**config.mk**
```make
export PLATFORM = asap7
export DESIGN_NAME = bnn_cmd_sched
export DESIGN_NICKNAME = d
export VERILOG_FILES = /design/src/rtl/bnn_cmd_sched.sv
export SDC_FILE = /design/constraint.sdc
export NUM_CORES = 1
export LEC_CHECK = 0
export BUFFER_PORTS_ARGS = -buffer_cell BUFx3_ASAP7_75t_R
export CAP_MARGIN = 10
export CORE_UTILIZATION = 59
export CORNER = BC
export DETAILED_ROUTE_END_ITERATION = 10
export PLACE_DENSITY = 0.82
export SYNTH_ARGS = -nofsm -noshare
export SYNTH_HDL_FRONTEND = slang
export SYNTH_SLANG_ARGS = --single-unit
```
**constraint.sdc**
```tcl
# times in ps, capacitances in fF
create_clock -name clk -period 1180 [get_ports clk]
set_input_delay 59 -clock clk [delete_from_list [all_inputs] [get_ports clk]]
set_output_delay 59 -clock clk [all_outputs]
set_load 0.5 [all_outputs]
```
**src/rtl/bnn_cmd_sched.sv**
```systemverilog
// BNN command scheduler: queues core-pushed BNN commands, expands repeats into
// address-stepped issues, and arbitrates the shared BNN port against core loads/stores.
module bnn_cmd_sched #(
  parameter int unsigned DEPTH = 8
) (
  input  logic        clk,
  input  logic        rst,
  input  logic        c_req,
  input  logic        c_we,
  input  logic [3:0]  c_be,
  input  logic [31:0] c_addr,
  input  logic [31:0] c_wdata,
  output logic        c_gnt,
  output logic        c_rvalid,
  output logic [31:0] c_rdata,
  input  logic        q_valid,
  output logic        q_ready,
  input  logic [12:0] q_addr,
  input  logic [3:0]  q_be,
  input  logic [31:0] q_wdata,
  input  logic [7:0]  q_rpt,
  input  logic        q_flush,
  output logic        m_b_req,
  output logic        m_p_req,
  output logic        m_we,
  output logic [3:0]  m_be,
  output logic [31:0] m_addr,
  output logic [31:0] m_wdata,
  input  logic        m_gnt,
  input  logic        m_rvalid,
  input  logic [31:0] m_rdata,
  output logic        busy,
  output logic        act_valid,
  output logic [31:0] act_data
);

  localparam int unsigned AW = $clog2(DEPTH);

  typedef struct packed {
    logic [12:0] addr;
    logic [3:0]  be;
    logic [31:0] wdata;
    logic [7:0]  rpt;
  } cmd_t;

  typedef enum logic [1:0] {IDLE, ISSUE, ACTW} state_e;

  cmd_t          mem_q [DEPTH];
  logic [AW-1:0] wr_ptr_q, wr_ptr_d, rd_ptr_q, rd_ptr_d;
  logic [AW:0]   count_q, count_d;
  logic [7:0]    rcnt_q, rcnt_d;
  state_e        state_q, state_d;
  logic          core_prio_q, core_prio_d;
  logic          owner_core_q, owner_core_d;
  logic [31:0]   act_data_q, act_data_d;

  cmd_t        head;
  logic        full, bnn_pend, core_wins, p_gnt, b_gnt, pop, push, head_is_act;
  logic [12:0] seq_addr;

  assign head = mem_q[rd_ptr_q];

  always_comb begin
    full        = (count_q == (AW+1)'(DEPTH));
    bnn_pend    = (state_q == ISSUE);
    // Contested cycles alternate; core_prio_q remembers who lost the last one.
    core_wins   = c_req & (~bnn_pend | core_prio_q);
    p_gnt       = ~rst & m_gnt & c_req & core_wins;
    b_gnt       = ~rst & m_gnt & bnn_pend & ~core_wins;
    pop         = b_gnt & (rcnt_q == head.rpt);
    push        = q_valid & q_ready & ~q_flush;
    head_is_act = head.addr[12] & ~head.addr[8] & (head.addr[3:2] == 2'b11);
    seq_addr    = head.addr + (head.addr[12] ? 13'd0 : {3'b000, rcnt_q, 2'b00});
  end

  assign q_ready   = ~full | pop;
  assign c_gnt     = p_gnt;
  assign m_p_req   = p_gnt;
  assign m_b_req   = b_gnt;
  assign m_we      = p_gnt & c_we;
  assign m_be      = core_wins ? c_be : head.be;
  assign m_addr    = core_wins ? c_addr : {19'b0, seq_addr};
  assign m_wdata   = core_wins ? c_wdata : head.wdata;
  assign c_rvalid  = ~rst & m_rvalid & owner_core_q;
  assign c_rdata   = m_rdata;
  assign act_valid = (state_q == ACTW) & m_rvalid & ~owner_core_q;
  assign act_data  = act_data_q;
  assign busy      = ~rst & ((count_q != '0) | (state_q == ACTW) | ~m_gnt);

  always_comb begin
    wr_ptr_d     = wr_ptr_q;
    rd_ptr_d     = rd_ptr_q;
    count_d      = count_q + (AW+1)'(push) - (AW+1)'(pop);
    rcnt_d       = rcnt_q;
    core_prio_d  = core_prio_q;
    owner_core_d = owner_core_q;
    act_data_d   = act_data_q;
    if (push) wr_ptr_d = wr_ptr_q + AW'(1);
    if (pop)  rd_ptr_d = rd_ptr_q + AW'(1);
    if (b_gnt) rcnt_d = pop ? '0 : rcnt_q + 8'd1;
    // Flush drops queued work but the command granted this cycle still goes out.
    if (q_flush) begin
      wr_ptr_d = '0;
      rd_ptr_d = '0;
      count_d  = '0;
      rcnt_d   = '0;
    end
    if (m_gnt & c_req & bnn_pend) core_prio_d = ~core_wins;
    if (p_gnt)      owner_core_d = 1'b1;
    else if (b_gnt) owner_core_d = 1'b0;
    if (act_valid) act_data_d = m_rdata;

    if (b_gnt & head_is_act)                    state_d = ACTW;
    else if ((state_q == ACTW) & ~act_valid)    state_d = ACTW;
    else                                        state_d = (count_d != '0) ? ISSUE : IDLE;
  end

  always_ff @(posedge clk or posedge rst) begin
    if (rst) begin
      wr_ptr_q     <= '0;
      rd_ptr_q     <= '0;
      count_q      <= '0;
      rcnt_q       <= '0;
      state_q      <= IDLE;
      core_prio_q  <= 1'b1;
      owner_core_q <= 1'b0;
      act_data_q   <= '0;
    end else begin
      wr_ptr_q     <= wr_ptr_d;
      rd_ptr_q     <= rd_ptr_d;
      count_q      <= count_d;
      rcnt_q       <= rcnt_d;
      state_q      <= state_d;
      core_prio_q  <= core_prio_d;
      owner_core_q <= owner_core_d;
      act_data_q   <= act_data_d;
    end
  end

  always_ff @(posedge clk) begin
    if (push) mem_q[wr_ptr_q] <= {q_addr, q_be, q_wdata, q_rpt};
  end

endmodule

```
==> impl_metrics.json, run 1 <==
{
  "crit_fanout": 120,
  "clock_skew_ps": 9.35,
  "first_global_vias": 22500,
  "max_slew_margin_pct": 9.41,
  "p_leak_uw": 0.250,
  "core_um2": 597,
  "gp_congestion": 0.562,
  "final_antenna_net_count": 0,
  "nFillCells": 2944,
  "hold_buffers": 39,
  "whs_ps": -1.77,
  "nets": 3227,
  "cts_resized": 0,
  "drt_pass1_iterations": 4,
  "initial_core_util_pct": 60.0,
  "power.density_nw_per_um2": 5850,
  "cp.arrival_ps": 707,
  "min_path_type": "input port to flop",
  "postCtsSetupBuffers": 0,
  "sw_frac_of_total_pct": 28.0,
  "grt-ovfl-total": 0,
  "hold_violations": 4,
  "p_comb_share_pct": 30.1,
  "maxCapViolCount": 0,
  "drv_slew": 0,
  "synth_cells": 2861,
  "synth_top_area_cell": "DFFHQNx1",
  "grt.total_usage_pct": 11.9,
  "synthAdderAreaFrac_pct": 0.301,
  "p_int_uw": 1640,
  "max_freq_mhz": 1310,
  "synthTopCellsByArea": "DFFHQNx1, AO21x1, NOR2x1, OA211x2, NAND2x1",
  "synth_comb_area_leader": "simple AND/OR/NAND/NOR gates",
  "rsz0062_at_grt": "no",
  "ys.flop_type": "DFFHQNx1",
  "die-area_um2": 710,
  "worstPathRequired_ps": 1121,
  "worst-setup-path-type": "flop to output port",
  "synth_cell_type_count": 40,
  "grt_pass1_wl_um": 11300,
  "fin_crit_ps": 766,
  "async_reset_ff_share_pct": 10.6,
  "irDropWorstVdd_mv": 2.20,
  "crit_path_end_kind": "output port",
  "drt_iter0_drc": 509,
  "synth_most_common_cell": "AO21x1",
  "synth_area_per_cell_um2": 0.125,
  "die_y_um": 26.6,
  "clkTransAtPathRegs_ps": 26,
  "drive_gt1_share_pct": 26.7,
  "drc": 0,
  "worst_pin_slew_ps": 290,
  "violations": "hold timing",
  "yosys_warnings": 1,
  "io_pins": 305,
  "grt_max_degree": 137,
  "port-buffer-count": 304,
  "p_sw_uw": 639,
  "period_share_pct": 64.9,
  "seq_power_share_pct": 47.8,
  "num_rows": 90,
  "syn_area_um2": 358,
  "cp-start-kind": "flop",
  "setup_tns_ps": 0,
  "numCtsBuffers": 26,
  "cts_tree": "built",
  "antennaDiodeCount": 0,
  "clockBufferDepth": 3,
  "synth_xor_area_share_pct": 0.851,
  "yosysSeqAreaShare_pct": 42.8,
  "status": "finished with violations",
  "dieWidth_um": 26.6,
  "wl_per_cell_um": 2.22,
  "vias_per_cell": 7.67,
  "h-tree-depth": 1,
  "cts-root-buf": "BUFx8",
  "finalSetupViolCount": 0,
  "syn2layout_area_growth_pct": 8.92,
  "synthSimpleGateAreaFrac_pct": 24.5,
  "synth_compound_gate_area_share_pct": 22.9,
  "cts.sinks": 510,
  "hpwl_um": 4430,
  "via_count": 25000,
  "pwr-share-clk_pct": 22.0,
  "synth_top_area_share_pct": 37.1,
  "synthTopCellsByCount": "AO21x1, NOR2x1, DFFHQNx1",
  "routed_wl_um": 7240,
  "ys_seq_elements": 510,
  "clock_latency_ps": 76
}
-- critical path: stages, from the launching register on --
cell and delay (ps):
DFFASRHQNx1 44, BUFx6f 46, INVx2 86, BUFx3 59
AND2x2 35, AO33x2 39, OR5x1 44, MAJx2 28
AO221x1 22, AND2x2 19, AO221x1 22, OA21x2 13
OA21x2 19, FAx1 22, AND3x1 26, AND3x1 18
OA21x2 15, AO21x1 12, BUFx3 12
-- sequential cells by signal (all words and copies together) (netlist names) --
signal / cells
mem_q: 456
act_data: 32
rcnt_q: 8
count_q: 4
rd_ptr_q: 3
wr_ptr_q: 3
state_q: 2
core_prio_q: 1
owner_core_q: 1
-- kinds of logic (layout without fill, tap and decap cells) --
kind of cell / after synthesis / in the layout
compound gates: 829 / 829
fa+ha+maj: 6 / 6
buf+inv: 500 / 663
other cells: 1 / 54
flops: 510 / 510
xor+xnor: 19 / 19
simple gates: 996 / 996
-- layer usage --
| layer | wire [µm] | vias to the layer above | global-route usage, % |
|---|---|---|---|
| M1 | - | 9709 | - |
| M2 | 2730 | 13500 | 28.8 |
| M3 | 3560 | 1575 | 25.0 |
| M4 | 766 | 227 | 2.01 |
| M5 | 189 | 2 | 2.09 |
| M6 | 0 | 0 | 0 |
| M7 | 0 | - | 0 |
-- final cells by class --
type / count / area, µm² / share of cell area (%)
Multi-Input combinational cell: 1850 / 174 / 44.7
Sequential cell: 510 / 153 / 39.3
Timing Repair Buffer: 367 / 31.8 / 8.15
Inverter: 249 / 10.9 / 2.80
Clock buffer: 36 / 10.8 / 2.77
Tap cell: 180 / 5.25 / 1.35
Tie cell: 54 / 2.36 / 0.606
Clock inverter: 11 / 1.02 / 0.262
-- path summary, 6_finish.rpt --
check | from | to | slack, ps | cells after the start
max reg2reg | rd_ptr_q[1] | mem_q[7][25] | 508 | 13
max | rd_ptr_q[1] | m_addr[12] | 414 | 18
min reg2reg | owner_core_q | owner_core_q | 42 | 1
max in group asynchronous | rst | core_prio_q | 1103 | 3
min in group asynchronous | rst | act_data[9] | 25 | 3
min | q_wdata[9] | mem_q[4][17] | -2 | 2
-- per-stage QoR --
stage	cells	power [µW]	utilization [%]	setup WS, ps	area (µm²)
3_5_place_dp	3161	1790	62.7	519	375
2_1_floorplan	2914	1660	-	698	360
5_1_grt	3257	2340	65.3	401	390
6_report	3257	2280	65.3	414	390
4_1_cts	3247	2280	65.2	437	389
3_3_place_gp	3160	1780	62.7	524	374
-- cell usage in the layout, fill, tap and decap left out, drive strengths merged --
cell / count
XNOR2: 11
AOI21: 11
OA33: 1
AND5: 2
AOI211: 1
MAJ: 2
NOR3: 1
DFFASRHQN: 54
AND4: 2
OR5: 2
NAND2: 234
OA211: 206
AND3: 60
AO21: 533
AO32: 1
AO33: 7
OA21: 45
AO211: 8
OR2: 43
AOI22: 1
OR4: 2
DFFHQN: 456
NOR2: 466
FA: 4
OAI21: 11
OA31: 1
XOR2: 8
AND2: 67
OR3: 117
BUF: 403
INV: 260
TIEHI: 54
AO221: 3
-- power groups by stage --
| stage | Sequential, µW | Clock (µW) | Combinational (µW) |
|---|---|---|---|
| after global placement | 1110 | 0 | 668 |
| after global routing | 1100 | 523 | 720 |
| after floorplan | 1100 | 0 | 557 |
| after detailed placement | 1120 | 0 | 678 |
| after CTS | 1090 | 505 | 686 |
| final | 1090 | 503 | 687 |
Note: power is estimated with default switching activity, not from simulation.
==> run 2: changes to the inputs <==
==> constraint.sdc (replaced) <==
# times in ps, capacitances in fF
create_clock -name clk -period 740 [get_ports clk]
set_input_delay 37 -clock clk [delete_from_list [all_inputs] [get_ports clk]]
set_output_delay 37 -clock clk [all_outputs]
set_load 0.5 [all_outputs]
==> impl_metrics.json, run 2 (synthesis gave the netlist of run 1 again) <==
{
  "p_leak_uw": 0.259,
  "hold_violations": 0,
  "grt_max_degree": 120,
  "wl_per_cell_um": 2.19,
  "grt.total_usage_pct": 12.3,
  "core_um2": 597,
  "first_global_vias": 23500,
  "stdcell_area_um2": 403,
  "drc": 0,
  "gp_congestion": 0.565,
  "largest_reg_flops": 456,
  "clkTransAtPathRegs_ps": 20,
  "cp_slowest_cell": "DFFASRHQNx1",
  "drt_pass1_iterations": 6,
  "layout_common_cells": "AO21x1, NOR2x1, DFFHQNx1",
  "syn2layout_area_growth_pct": 12.5,
  "worstPathRequired_ps": 703,
  "clock_latency_ps": 76,
  "max_slew_margin_pct": -1.48,
  "drive_gt1_share_pct": 30.4,
  "num_rows": 90,
  "hpwl_um": 4600,
  "dieWidth_um": 26.6,
  "initial_core_util_pct": 60.0,
  "cts-root-buf": "BUFx8",
  "fin_crit_ps": 652,
  "post-route-util_pct": 67.5,
  "vias_per_cell": 7.48,
  "critPathMaxStageDelay_ps": 73,
  "highest_layer": "M5",
  "top_register": "mem_q",
  "numCtsBuffers": 26,
  "wl_m2_um": 2730,
  "maxCapViolCount": 0,
  "cp-start-kind": "flop",
  "path_cells": "BUFx6f -> BUFx6f -> AND2x2 -> AO21x1 -> OA211x2 -> AO21x1 -> AO221x1 -> OA21x2 -> OA21x2 -> FAx1 -> AND3x1 -> AND3x1 -> OA21x2 -> AO21x1 -> BUFx3",
  "cts.sinks": 510,
  "nFillCells": 2881,
  "worst-setup-path-type": "flop to output port",
  "setup_tns_ps": 0,
  "place_area_um2": 377,
  "crit_path_end_kind": "output port",
  "final_antenna_net_count": 0,
  "whs_ps": 3.84,
  "final_common_cell": "AO21x1",
  "drv_slew": 24,
  "power.density_nw_per_um2": 9120,
  "finalSetupViolCount": 0,
  "grt-ovfl-total": 0,
  "io_pins": 305,
  "clockBufferDepth": 3,
  "via_count": 25600,
  "worst_pin_slew_ps": 325,
  "crit_fanout": 109,
  "cp.arrival_ps": 615,
  "nets": 3388,
  "multiInputGateArea_um2": 174,
  "irDropWorstVdd_mv": 3.00,
  "m3_length_um": 3720,
  "die_y_um": 26.6,
  "status": "finished with violations",
  "port-buffer-count": 304,
  "routed_wl_um": 7480,
  "m4_length_um": 836,
  "violations": "slew limit",
  "cts_tree": "built",
  "clock_skew_ps": 10.2,
  "drt_iter0_drc": 615,
  "die-area_um2": 710,
  "h-tree-depth": 1,
  "postCtsSetupBuffers": 0,
  "cts_resized": 0,
  "max_freq_mhz": 1530,
  "antennaDiodeCount": 0,
  "rsz0062_at_grt": "no",
  "period_share_pct": 88.1,
  "min_path_type": "input port to flop",
  "grt_pass1_wl_um": 11700,
  "seq_area_um2": 153
}
[run 2: repair_timing]
action / CTS / global route
endpoints found under the hold margin: 501 / 0
setup endpoints to repair: 0 / 0
hold buffers: 190 / 0
[run 2: worst paths after layout]
path                              start            to  slack (ps)  depth (start not counted)
min reg2reg                owner_core_q  owner_core_q          42                          1
max in group asynchronous           rst   core_prio_q         675                          4
min in group asynchronous           rst     rcnt_q[0]          11                          4
max reg2reg                 rd_ptr_q[0]  mem_q[1][19]         193                         12
min                             q_be[2]  mem_q[3][42]           4                          4
max                         rd_ptr_q[0]    m_addr[12]          88                         15
[run 2: metrics by stage]
stage / power (µW) / std cells / setup slack [ps]
after floorplan: 2650 / 2914 / 280
after global placement: 2840 / 3180 / 217
after detailed placement: 2860 / 3181 / 215
after CTS: 3680 / 3419 / 134
after global routing: 3770 / 3419 / 115
final: 3670 / 3419 / 88.0
[run 2: cell type report]
cell class | count | share of cell area [%]
Clock buffer | 40 | 2.82
Clock inverter | 8 | 0.260
Inverter | 249 | 2.71
Multi-Input combinational cell | 1850 | 43.3
Sequential cell | 510 | 38.1
Tap cell | 180 | 1.30
Tie cell | 54 | 0.586
Timing Repair Buffer | 528 | 11.0
[run 2: report_power, final]
group          total, µW  switching, µW  internal [µW]
registers           1740            226           1520
logic               1110            427            684
clock network        820            375            445
[run 2: worst max-delay path: cells and delay by family (launching register included)]
kind	cells	cell delay, ps
AO/OA/AOI/OAI	8	147
adder cells (fa/ha/maj)	1	22
buffers and inverters	3	107
flip-flops	1	73
AND/OR/NAND/NOR	3	83
[run 2: layer usage]
| metal | track usage (%) | vias to the layer above |
|---|---|---|
| M1 | - | 10000 |
| M6 | 0 | 0 |
| M5 | 2.06 | 0 |
| M3 | 26.2 | 1630 |
| M2 | 29.3 | 13700 |
| M4 | 2.13 | 231 |
| M7 | 0 | - |
==> run 3: changes to the inputs <==
--- a/config.mk
+++ b/config.mk
@@ -5,6 +5,7 @@
 export SDC_FILE = /design/constraint.sdc
 export NUM_CORES = 1
 export LEC_CHECK = 0
+export ABC_AREA = 1
 export BUFFER_PORTS_ARGS = -buffer_cell BUFx3_ASAP7_75t_R
 export CAP_MARGIN = 10
 export CORE_UTILIZATION = 59
==> impl_metrics.json, run 3 <==
{
  "hpwl_um": 5090,
  "whs_ps": 3.97,
  "dieWidth_um": 26.8,
  "h-tree-depth": 1,
  "power.density_nw_per_um2": 8040,
  "reg2regPathDepth": 15,
  "num_rows": 91,
  "min_path_cells": 4,
  "hold_violations": 0,
  "cts_tree": "built",
  "hold_buffers": 194,
  "via_count": 26400,
  "cp-start-kind": "flop",
  "maxCapViolCount": 0,
  "drt_iter0_drc": 665,
  "core_um2": 608,
  "final_common_cell": "OA21x2",
  "synth_cells": 2749,
  "fin_cells": 3323,
  "ys_seq_elements": 510,
  "first_global_vias": 24200,
  "syn_area_um2": 363,
  "grt_pass1_wl_um": 12800,
  "worst_pin_slew_ps": 296,
  "drv_slew": 0,
  "initial_core_util_pct": 59.7,
  "syn2layout_area_growth_pct": 12.4,
  "crit_fanout": 32,
  "yosysSeqAreaShare_pct": 42.3,
  "worstPathRequired_ps": 703,
  "drive_gt1_share_pct": 37.8,
  "crit_path_end_kind": "output port",
  "largest_reg_flops": 456,
  "postCtsSetupBuffers": 0,
  "synth_most_common_cell": "OA21x2",
  "numCtsBuffers": 26,
  "period_share_pct": 89.2,
  "ys.flop_type": "DFFHQNx1",
  "io_pins": 305,
  "synthTopCellsByCount": "OA21x2, NAND2x1, DFFHQNx1",
  "grt-ovfl-total": 0,
  "setup_slack_ps": 80.2,
  "status": "finished clean",
  "worst-setup-path-type": "flop to output port",
  "layout_common_cells": "OA21x2, NAND2x1, DFFHQNx1",
  "synth_top_area_share_pct": 36.6,
  "dp_cells": 3082,
  "clockBufferDepth": 3,
  "pre_cts_slack_ps": 167,
  "port-buffer-count": 304,
  "fin_crit_ps": 660,
  "synthTopCellsByArea": "DFFHQNx1, OA21x2, NAND2x1, AO21x1, DFFASRHQNx1",
  "final_antenna_net_count": 0,
  "drc": 0,
  "synth_cell_type_count": 45,
  "gp_congestion": 0.582,
  "rsz0062_at_grt": "no",
  "cts.sinks": 510,
  "setup_tns_ps": 0,
  "top_register": "mem_q",
  "nets": 3291,
  "die_y_um": 26.8,
  "async_reset_ff_share_pct": 10.6,
  "yosys_warnings": 1,
  "drt_pass1_iterations": 6,
  "p_leak_uw": 0.265,
  "cts-root-buf": "BUFx8",
  "clock_latency_ps": 78,
  "cts_resized": 0,
  "synth_top_area_cell": "DFFHQNx1",
  "finalSetupViolCount": 0,
  "max_freq_mhz": 1520,
  "grt_max_degree": 143,
  "max_slew_margin_pct": 7.62,
  "die-area_um2": 718,
  "wl_per_cell_um": 2.46,
  "min_path_type": "input port to flop",
  "clock_skew_ps": 10.2,
  "routed_wl_um": 8170,
  "grt.total_usage_pct": 13.3,
  "synth_area_per_cell_um2": 0.132,
  "irDropWorstVdd_mv": 2.82,
  "clkTransAtPathRegs_ps": 19,
  "vias_per_cell": 7.94,
  "antennaDiodeCount": 0,
  "cp.arrival_ps": 623
}
==> run 3: changes by cell type in the layout (fill, tap and decap cells not counted), sizes merged, moves of 41 or more <==
cell   before  now
NOR2      466  130
OA21       45  486
OR3       117    3
OR2        43    2
NAND2     234  482
OA211     206   42
INV       256  179
AND2       67   26
AOI21      11   66
AO21      533  335
==> run 3: stage by stage <==
stage               area, µm²  util, %  power (µW)
floorplan                 365        -        2260
global placement          382     62.8        2460
detailed placement        382     62.8        2470
CTS                       408     67.1        3270
global route              408     67.1        3350
finish                    408     67.1        3280
==> run 3: cells by family (layout without fill, tap and decap cells) <==
logic type / count (synthesis) / count (layout) / synth area share (%)
other: 1 / 54 / 0.0121
flip-flops: 510 / 510 / 42.3
buffers and inverters: 410 / 749 / 7.41
AO/OA/AOI/OAI: 1060 / 1060 / 30.8
XOR/XNOR: 11 / 11 / 0.486
AND/OR/NAND/NOR: 753 / 753 / 18.8
adder cells (fa/ha/maj): 4 / 4 / 0.225
==> run 3: area by class of cell <==
class,count,area [µm²]
Clock buffer,38,10.8
Clock inverter,9,1.06
Fill cell,2862,200
Inverter,171,7.63
Multi-Input combinational cell,1828,183
Sequential cell,510,153
Tap cell,182,5.31
Tie cell,54,2.36
Timing Repair Buffer,531,44.5
==> run 3: path summary, 6_finish.rpt <==
kind | to | start | slack, ps
setup / recovery | m_addr[11] | rd_ptr_q[1] | 80
hold / removal | mem_q[5][32] | q_wdata[24] | 4
setup reg to reg | mem_q[6][42] | rd_ptr_q[0] | 143
hold reg to reg | mem_q[2][8] | mem_q[2][8] | 45
max in group asynchronous | core_prio_q | rst | 682
min in group asynchronous | count_q[0] | rst | 4
==> run 3: per-layer routing <==
layer	routed length [µm]	up-vias	global-route usage, %
M2	3040	14400	32.7
M7	3	-	0.0540
M5	199	8	2.33
M4	924	193	2.55
M3	3990	1874	27.2
M6	2	2	0.0257
M1	-	9879	-
==> run 3: worst max-delay path: stages, from the launching register on <==
cell         delay, ps
DFFASRHQNx1         46
BUFx3               50
NOR2x1              72
INVx2               70
NOR2x1              16
OR4x1               30
NAND2x1             35
AND2x2              22
NAND2x1             14
OAI21x1             10
AOI21x1             10
NOR2x1              10
AOI21x1             12
NOR2x1              12
OAI22x1             13
FAx1                24
AND2x2              24
NAND2x1              6
AND2x2              16
AO32x1              23
BUFx3               13
==> run 3: power by group <==
group / total (µW) / internal [µW] / switching, µW
clock network: 803 / 426 / 377
registers: 1510 / 1380 / 139
logic: 960 / 566 / 394
total: 3280 / 2370 / 910
